==> src/rtl/uart_pkg.sv <==
// uart_pkg: shared UART constants, mode encodings and transmit state encoding.
package uart_pkg;
    localparam int FRAME_BITS = 11;
    localparam int K_W = 19;
    localparam logic [1:0] MODE_7N1 = 2'b00;
    localparam logic [1:0] MODE_7P1 = 2'b01;
    localparam logic [1:0] MODE_8N1 = 2'b10;
    localparam logic [1:0] MODE_8P1 = 2'b11;
    typedef enum logic [1:0] {
        ST_IDLE = 2'b00,
        ST_LOAD = 2'b01,
        ST_SEND = 2'b10
    } state_e;
endpackage

==> src/rtl/bit_time_counter.sv <==
// bit_time_counter: pulses btu every k+1 enabled clocks; holds at zero while disabled.
module bit_time_counter
    import uart_pkg::*;
#(
    parameter int W = K_W
) (
    input  logic         clk,
    input  logic         rst,
    input  logic         en,
    input  logic [W-1:0] k,
    output logic         btu
);
    logic [W-1:0] count_q, count_d;
    assign btu = en & (count_q == k);
    always_comb count_d = (!en || btu) ? '0 : count_q + 1'b1;
    always_ff @(posedge clk) begin
        if (rst) count_q <= '0;
        else     count_q <= count_d;
    end
endmodule

==> src/rtl/transmit_engine.sv <==
// transmit_engine: UART transmitter, one byte per load strobe, fixed 11 bit-time frames LSB-first.
module transmit_engine
    import uart_pkg::*;
(
    input  logic           clk,
    input  logic           rst,
    input  logic           load,
    input  logic [7:0]     data_in,
    input  logic           eight,
    input  logic           pen,
    input  logic           even,
    input  logic [K_W-1:0] k,
    output logic           tx,
    output logic           tx_rdy
);
    state_e                  state_q, state_d;
    logic [7:0]              data_q, data_d;
    logic [FRAME_BITS-1:0]   shift_q, shift_d;
    logic [3:0]              bit_count_q, bit_count_d;
    logic                    doit, btu, done, p7, p8, b9, b10;
    logic [1:0]              mode;
    assign doit   = (state_q == ST_SEND);
    assign done   = doit & btu & (bit_count_q == 4'(FRAME_BITS - 1));
    assign tx     = shift_q[0];
    assign tx_rdy = (state_q == ST_IDLE);
    assign mode   = {eight, pen};
    // Parity is inverted for odd mode; b9/b10 fall back to mark (1) as fill bits.
    assign p7  = even ? ^data_q[6:0] : ~^data_q[6:0];
    assign p8  = even ? ^data_q : ~^data_q;
    assign b9  = (mode == MODE_7N1) ? 1'b1 : (mode == MODE_7P1) ? p7 : data_q[7];
    assign b10 = (mode == MODE_8P1) ? p8 : 1'b1;
    bit_time_counter #(.W(K_W)) u_btc (
        .clk (clk),
        .rst (rst),
        .en  (doit),
        .k   (k),
        .btu (btu)
    );
    always_comb begin
        state_d     = state_q;
        data_d      = data_q;
        shift_d     = shift_q;
        bit_count_d = bit_count_q;
        case (state_q)
            ST_IDLE: begin
                state_d = load ? ST_LOAD : ST_IDLE;
                data_d  = load ? data_in : data_q;
            end
            ST_LOAD: begin
                state_d     = ST_SEND;
                shift_d     = {1'b1, b10, b9, data_q[6:0], 1'b0};
                bit_count_d = '0;
            end
            ST_SEND: begin
                state_d     = done ? ST_IDLE : ST_SEND;
                shift_d     = btu ? {1'b1, shift_q[FRAME_BITS-1:1]} : shift_q;
                bit_count_d = done ? '0 : btu ? bit_count_q + 1'b1 : bit_count_q;
            end
            default: state_d = ST_IDLE;
        endcase
    end
    always_ff @(posedge clk) begin
        if (rst) begin
            state_q     <= ST_IDLE;
            data_q      <= '0;
            shift_q     <= '1;
            bit_count_q <= '0;
        end else begin
            state_q     <= state_d;
            data_q      <= data_d;
            shift_q     <= shift_d;
            bit_count_q <= bit_count_d;
        end
    end
endmodule

==> config.mk <==
export PLATFORM = ihp-sg13g2
export DESIGN_NAME = transmit_engine
export DESIGN_NICKNAME = d
export VERILOG_FILES = /design/src/rtl/uart_pkg.sv /design/src/rtl/bit_time_counter.sv /design/src/rtl/transmit_engine.sv
export SDC_FILE = /design/constraint.sdc
export NUM_CORES = 1
export LEC_CHECK = 0
export BUFFER_PORTS_ARGS = -buffer_cell sg13g2_buf_4
export CORE_MARGIN = 17
export CORE_UTILIZATION = 50
export DETAILED_ROUTE_END_ITERATION = 8
export GPL_TIMING_DRIVEN = 1
export PLACE_DENSITY = 0.81
export SLEW_MARGIN = 20
export SYNTH_ARGS = -nofsm -noshare
export SYNTH_HDL_FRONTEND = slang
export SYNTH_SLANG_ARGS = --single-unit
==> constraint.sdc <==
create_clock -name clk -period 1.4 [get_ports clk]
set_input_delay 0 -clock clk [delete_from_list [all_inputs] [get_ports clk]]
set_output_delay 0 -clock clk [all_outputs]
set_load 0.05 [all_outputs]
* Word level (Yosys, flattened, before mapping)
Index checks and enable logic that the tools add are counted.
** Word-level totals
- Bits in writable memories :: 0
- Output and inout bits :: 2
- Memories :: 0
- Logic and storage cells :: 44
- Register bits :: 44
- Memory bits (read-only) :: 0
- Bits of input ports :: 33
- Bits in latches :: 0
** Operators by class
- Reductions and logical operators :: 13
- Magnitude comparators :: 0
- Equal/unequal tests :: 8
- Muxes and demuxes :: 13
- Divide/modulo/power cells :: 0
- Multipliers :: 0
- Add/subtract/negate cells :: 2
- Shift-type cells :: 0
- Bitwise logic cells :: 3
** Operator list (count)
- $pmux 11 s2 :: 1
- $add 19x1->19 const B :: 1
- $eq 19x19->1 :: 1
- $mux 11 :: 1
- $mux 4 :: 2
- $pmux 4 s2 :: 1
- $reduce_xnor 8->1 :: 1
- $reduce_xor 8->1 :: 1
- $reduce_xnor 7->1 :: 1
- $reduce_xor 7->1 :: 1
- $mux 1 :: 6
- $pmux 2 s3 :: 1
- $reduce_and 2->1 :: 3
- $add 4x1->4 const B :: 1
- $eq 2x1->1 const B :: 2
- $eq 2x2->1 const B :: 2
- $eq 4x4->1 const B :: 1
- $logic_not 2->1 :: 2
- $and 1x1->1 :: 3
- $ne 3x1->1 const B :: 1
- $mux 2 :: 1
- $ne 2x1->1 const B :: 1
- $reduce_bool 2->1 :: 1
- $reduce_or 2->1 :: 1
- 2 further kinds :: 2

* Depth between registers and ports, before layout
Gate-level depths: netlist (run 1).
- Word-level depth :: 6
- Mapped depth :: 9
- Depth with buffers taken out :: 6

* Cells and area by module
A second synthesis (run 1) with hierarchy kept.
** Second synthesis, totals
- Cells, all modules :: 256
- Area, all modules :: 4368.9 um^2
** Modules (own cells, without submodules)
- transmit_engine :: sequential area each 1175.7 um^2, area each 2385.8 um^2, cells each 144, times used 1
- bit_time_counter :: sequential area each 930.8 um^2, area each 1983.1 um^2, cells each 112, times used 1

* Worst setup path after synthesis (run 1)
OpenSTA, ideal clock, no wires.
- Path kind :: reg2reg
- From :: reg u_btc.count_q[0]
- To :: reg shift_q[1]
- Path buffers :: 1
- Data required time :: 1.281 ns
- Stages on the path, launching flop included :: 8
- Setup time :: 0.119 ns
- Data arrival time :: 1.227 ns
- Period minus slack after synthesis :: 1.346 ns
- Slack :: 0.054 ns
- Cells stage by stage :: dfrbpq_1 -> xnor2_1 -> nand4_1 -> or3_2 -> o21ai_1 -> buf_8 -> mux2_2 -> or2_1
** On the way
- Word-level cells in the longest chain between the ends :: 4
** Ends and longest elaborated chain
- start: declaration :: RTL line bit_time_counter.sv:13 : logic [W-1:0] count_q, count_d;
- start signal: assignment :: RTL line bit_time_counter.sv:18 : else count_q <= count_d;
- $eq 19x19->1 :: RTL line bit_time_counter.sv:14 : assign btu = en & (count_q == k);
- $and 1x1->1 :: RTL line bit_time_counter.sv:14
- $ne 2x1->1 (no source line)
- $reduce_and 2->1 (no source line)
- end signal: assignment :: RTL line transmit_engine.sv:71 : shift_q <= shift_d;
- end: declaration :: RTL line transmit_engine.sv:18 : logic [FRAME_BITS-1:0] shift_q, shift_d;
No other way between the ends.
A chain may end at the register's enable or synchronous reset.

* Worst setup path after layout (run 1)
- From :: reg u_btc.count_q[6]
- To :: reg shift_q[4]
Same word-level chain as after synthesis.

==> results of run 1 <==
[per-layer routing]
metal	track usage (%)	wire, um	vias up
Metal5	0	25	-
Metal2	20.6	4690	840
Metal3	9.68	2940	35
Metal4	0	228	2
Metal1	-	-	1096
[report_power, final]
part           internal, mW  switching, mW
Clock                 0.247          0.284
Sequential             1.67         0.0197
Combinational         0.162          0.126
[final cells by class]
type,instances,area (sq um)
clock buffer,9,131
clock inverter,5,27.2
fill,407,2690
inverter,6,32.7
multi-input combinational,191,2140
sequential,43,2110
tie,43,312
timing repair buffer,88,1010
[registers in the layout, summed over array words and instances, names as in the netlist]
signal         count
bit_count_q        4
data_q             8
shift_q           10
state_q            2
u_btc.count_q     19
[critical path: stages, from the launching register on]
cell	delay, ns
dfrbpq_1	0.20
xnor2_1	0.10
nand4_1	0.18
or3_2	0.22
o21ai_1	0.12
buf_2	0.13
buf_2	0.11
mux2_2	0.19
or2_1	0.10
[path summary, 6_finish.rpt]
check | from | to | slack, ns | depth (start not counted)
worst max register to register | u_btc.count_q[6] | shift_q[4] | -0.05 | 8
worst min register to register | shift_q[0] | shift_q[0] | 0.32 | 2
worst max-delay path | u_btc.count_q[6] | shift_q[4] | -0.05 | 8
worst min-delay path | load | data_q[6] | 0.08 | 4
[cells in the final DEF, fill, tap and decap left out, types with 2 or more instances in the layout]
| master | instances |
|---|---|
| inv_1 | 11 |
| dfrbpq_2 | 4 |
| tiehi | 43 |
| nand3_1 | 9 |
| a21o_1 | 3 |
| mux2_1 | 8 |
| xor2_1 | 18 |
| o21ai_1 | 10 |
| a21oi_1 | 16 |
| dlygate4sd3_1 | 9 |
| buf_4 | 45 |
| nand2_1 | 26 |
| buf_1 | 35 |
| nand4_1 | 9 |
| buf_2 | 7 |
| nor2_1 | 26 |
| or2_1 | 8 |
| xnor2_1 | 27 |
| nor4_2 | 3 |
| nand3b_1 | 3 |
| mux2_2 | 7 |
| nand2b_1 | 5 |
| dfrbpq_1 | 39 |
| and2_1 | 4 |
| or3_2 | 2 |
[kinds of logic (layout without fill, tap and decap cells)]
group           Yosys count  in the layout  share of synthesized area [%]
xor+xnor                 45             45                           14.9
simple gates            101            101                           20.3
flops                    43             43                           48.0
mux                      15             15                           6.49
other cells               1             43                          0.165
buf+inv                  15            108                           3.68
compound gates           30             30                           6.49
[what timing repair did]
item | in CTS | in global routing
setup buffers | 7 | 5
hold endpoints to repair | 13 | 5
hold buffers | 8 | 1
pin swaps | 12 | 5
resized for setup | 4 | 6
setup endpoints to repair | 27 | 30
gates cloned | 0 | 0
[metrics by stage]
step,utilization [%],hold slack [ns],std cells
final,68.2,0.0824,385
after floorplan,-,0.106,292
after global routing,68.2,0.0774,385
after detailed placement,63.2,0.175,351
after global placement,63.2,0.172,351
after CTS,67.4,-0.0605,380
==> flow_metrics.tcl, run 1 <==
set metrics [dict create \
    p_leak_nw 202 \
    grt_pass1_vias 2014 \
    vias 1973 \
    synthCells 250 \
    start_util_pct 52.0 \
    synthDistinctLibCells 29 \
    synth.top_cells.by_count "43 x dfrbpq_1, 27 x xnor2_1, 26 x nand2_1, 26 x nor2_1, 18 x xor2_1" \
    dr.pass1.iters 4 \
    max-cap-violations 0 \
    dp_slack_ns -0.135 \
    drt-vias-per-instance 5.12 \
    io_buffer_count 34 \
    synth_area_sq_um 4390 \
    critPathRequiredTime_ns 1.52 \
    tns_ns -0.311 \
    grt_start_max_net_pins 9 \
    finalInstanceArea_sq_um 5760 \
    place_area_sq_um 5340 \
    drt_iter0_markers 96 \
    drv_fanout 0 \
    gr-total-overflow 0 \
    setup_viol 8 \
    drc 0 \
    ant_nets 0 \
    syn_avg_cell_area_sq_um 17.6 \
    nets 415 \
    synthTopCellsByArea "dfrbpq_1 48%, xnor2_1 8.9%, xor2_1 6.0%, nand2_1 4.3%, nor2_1 4.3%" \
    clock-sinks 43 \
    routed_wl_um 7890 \
    max_freq_mhz 689 \
    coreArea_sq_um 8450 \
    tap_cells 0 \
    hold_class "in -> reg" \
    dp_hpwl_um 5790 \
    outcome "complete, but fails checks" \
    synth_top_cell_by_area "dfrbpq_1" \
    end_kind "flop" \
    final_layout_size_suffix_gt1_share_pct 18.7 \
    critPathArrivalTime_ns 1.57 \
    gp_congestion 0.503 \
    rsz0062_at_grt "true" \
    power_mw 2.51 \
    io_pins 35 \
    slew_violations 0 \
    grt_usage_pct 7.24 \
    tightestPinTransition_ns 0.205 \
    path_clk_slew_ns 0.05 \
    num_antenna_cells 0 \
    die-area_sq_um 16300 \
    grt_pass1_wl_um 12800 \
    area_growth_pct 31.3 \
    synth_seq_cells 43 \
    cts_tree "built" \
    violations "negative setup slack" \
    yosysMostFrequentCell "dfrbpq_1" \
    die_w_um 128 \
    clockRootBuffer "buf_4" \
    cts_buffer_depth 2 \
    yosys_warnings 1 \
    synth.top_cell.area_share_pct 48.0 \
    cp_max_fo 4 \
    ys.flop_type "dfrbpq_1" \
    finalCritPeriodShare_pct 104 \
    die-height_um 128 \
    post-route-worst-setup-slack_ns -0.0522 \
    ir_drop_v 0.00366 \
    num_rows 24 \
    ys_seq_area_share_pct 48.0 \
    finClkSkew_ns 0.00460 \
    wl_per_cell_um 20.5 \
    crit_type "reg -> reg" \
    hold_viol 0 \
    power.density_nw_per_um2 436 \
    clock_latency_ns 0.23 \
    period_needed_ns 1.45 \
    start_kind "flop" \
    relSlewSlack_pct 91.8 \
    cts_max_level 3 \
    cts_buffers 9 \
    antenna_found_initial 0 \
]
(Power assumes the default switching activity.)
==> run 2, diff against run 1 <==
CORE_UTILIZATION = 52   (was 50)
PLACE_DENSITY = 0.84   (was 0.81)
SLEW_MARGIN = unset   (was 20)
==> run 2 against run 1 <==
The run now ends clean; register-to-register slack improved by 0.06 ns; wire length about the same; die area fell by 2.8%; critical endpoint is now shift_q[6]; largest cell class unchanged; largest power group unchanged; highest routed layer unchanged.
==> flow_metrics.tcl, run 2 (synthesis results as in run 1) <==
set metrics [dict create \
    ant_nets 0 \
    setup_viol 0 \
    drt-metal2-wl_um 4430 \
    io_pins 35 \
    clock_latency_ns 0.23 \
    finalCritPeriodShare_pct 99.7 \
    fillerInstances 375 \
    startpoint "u_btc.count_q[17]" \
    max-cap-violations 0 \
    cts_buffers 9 \
    grt_usage_pct 7.22 \
    multi_input_area_sq_um 2130 \
    routed_wl_um 7880 \
    critPathArrivalTime_ns 1.51 \
    gp_congestion 0.501 \
    final_layout_size_suffix_gt1_share_pct 18.6 \
    dr_wl_metal3_um 3050 \
    dp_slack_ns -0.0472 \
    clock-sinks 43 \
    rr_worst_depth 7 \
    grt_pass1_wl_um 12700 \
    final_common_cell "buf_4" \
    drv_fanout 0 \
    grt_start_max_net_pins 9 \
    hold_class "in -> reg" \
    nets 406 \
    post-route-worst-setup-slack_ns 0.00460 \
    vias 1974 \
    cts_tree "built" \
    grt_pass1_vias 2099 \
    die-height_um 126 \
    regMostFlops "u_btc.count_q" \
    placed_cells 346 \
    crit_type "reg -> reg" \
    r2r-end "shift_q[6]" \
    num_rows 23 \
    wl_per_cell_um 21.0 \
    largest_reg_flops 19 \
    clockRootBuffer "buf_4" \
    setup.worst_path.end "shift_q[6]" \
    seq_area_sq_um 2110 \
    end_kind "flop" \
    die-area_sq_um 15800 \
    hold_viol 0 \
    power_mw 2.51 \
    wl_metal4_um 381 \
    drt-vias-per-instance 5.25 \
    top_regs "u_btc.count_q (19), shift_q (10), data_q (8)" \
    ir_drop_v 0.00843 \
    finClkSkew_ns 0.00592 \
    drt_iter0_markers 83 \
    outcome "finished clean" \
    area_growth_pct 29.9 \
    period_needed_ns 1.40 \
    dp_hpwl_um 5880 \
    cts_max_level 3 \
    num_antenna_cells 0 \
    p_leak_nw 171 \
    fin_cells 376 \
    rsz0062_at_grt "true" \
    path_clk_slew_ns 0.05 \
    dr.pass1.iters 4 \
    tap_cells 0 \
    cts_buffer_depth 2 \
    cp_max_fo 7 \
    r2r_start "u_btc.count_q[17]" \
    routed.top_layer "Metal5" \
    drc 0 \
    die_w_um 126 \
    antenna_found_initial 0 \
    max_freq_mhz 717 \
    start_util_pct 55.4 \
    coreArea_sq_um 7930 \
    io_buffer_count 34 \
    final_cell_mix "47 x buf_4, 43 x tiehi, 39 x dfrbpq_1, 27 x xnor2_1, 27 x buf_1" \
    r2r_slack_ns 0.005 \
    relSlewSlack_pct 91.1 \
    start_kind "flop" \
    tightestPinTransition_ns 0.223 \
    slew_violations 0 \
    critPathRequiredTime_ns 1.52 \
    gr-total-overflow 0 \
    power.density_nw_per_um2 440 \
]
[run 2: cell types whose count changed in the layout (fill, tap and decap cells not counted), sizes merged]
cell  previous run  this run
buf             88        79
[run 2: worst min path at each step]
stage,startpoint,end,slack (ns),cells after the start
after detailed placement,rst,bit_count_q[0],0.15,2
after floorplan,data_in[0],data_q[0],0.11,2
after global routing,pen,shift_q[9],0.08,4
after CTS,load,state_q[0],0.06,3
after global placement,rst,bit_count_q[0],0.15,2
final,load,state_q[0],0.06,3
[run 2: per-layer routing]
layer	vias to the layer above	global-route usage (%)
Metal3	63	10.2
Metal4	5	0.180
Metal5	-	0
Metal1	1077	-
Metal2	829	19.7
[run 2: what timing repair did]
item	4_1_cts	5_1_grt
hold buffers	9	0
setup buffers	3	4
setup endpoints to repair	27	31
resized for setup	7	11
endpoints found under the hold margin	11	0
pin swaps	4	8
[run 2: layout make-up]
class                   count  share of cell area (%)
multi-input cells         191                    37.4
flip-flops and latches     43                    37.1
repair buffers             79                    16.7
tie cells                  43                    5.47
clock buffers               9                    2.29
inverters                   6                   0.573
clock inverters             5                   0.477
[run 2: worst max-delay path, cell delays in order (launching register included)]
cell      delay, ns
dfrbpq_2       0.20
xnor2_1        0.10
nand4_1        0.19
or3_2          0.23
o21ai_1        0.13
buf_4          0.16
mux2_2         0.18
or2_1          0.10
[run 2: per-stage QoR]
stage / TNS [ns] / utilization (%) / area (sq um) / hold WS (ns)
floorplan: 0 / - / 4690 / 0.106
detailed placement: -0.777 / 66.5 / 5270 / 0.147
finish: 0 / 71.9 / 5700 / 0.0552
global placement: 0 / 66.5 / 5270 / 0.149
CTS: 0 / 70.8 / 5610 / 0.0607
global route: -0.847 / 71.9 / 5700 / 0.0784
[run 2: power breakdown]
group / total, mW / switching (mW) / internal (mW)
registers: 1.70 / 0.0205 / 1.68
logic: 0.285 / 0.123 / 0.161
clock network: 0.529 / 0.282 / 0.247
total: 2.51 / 0.425 / 2.08
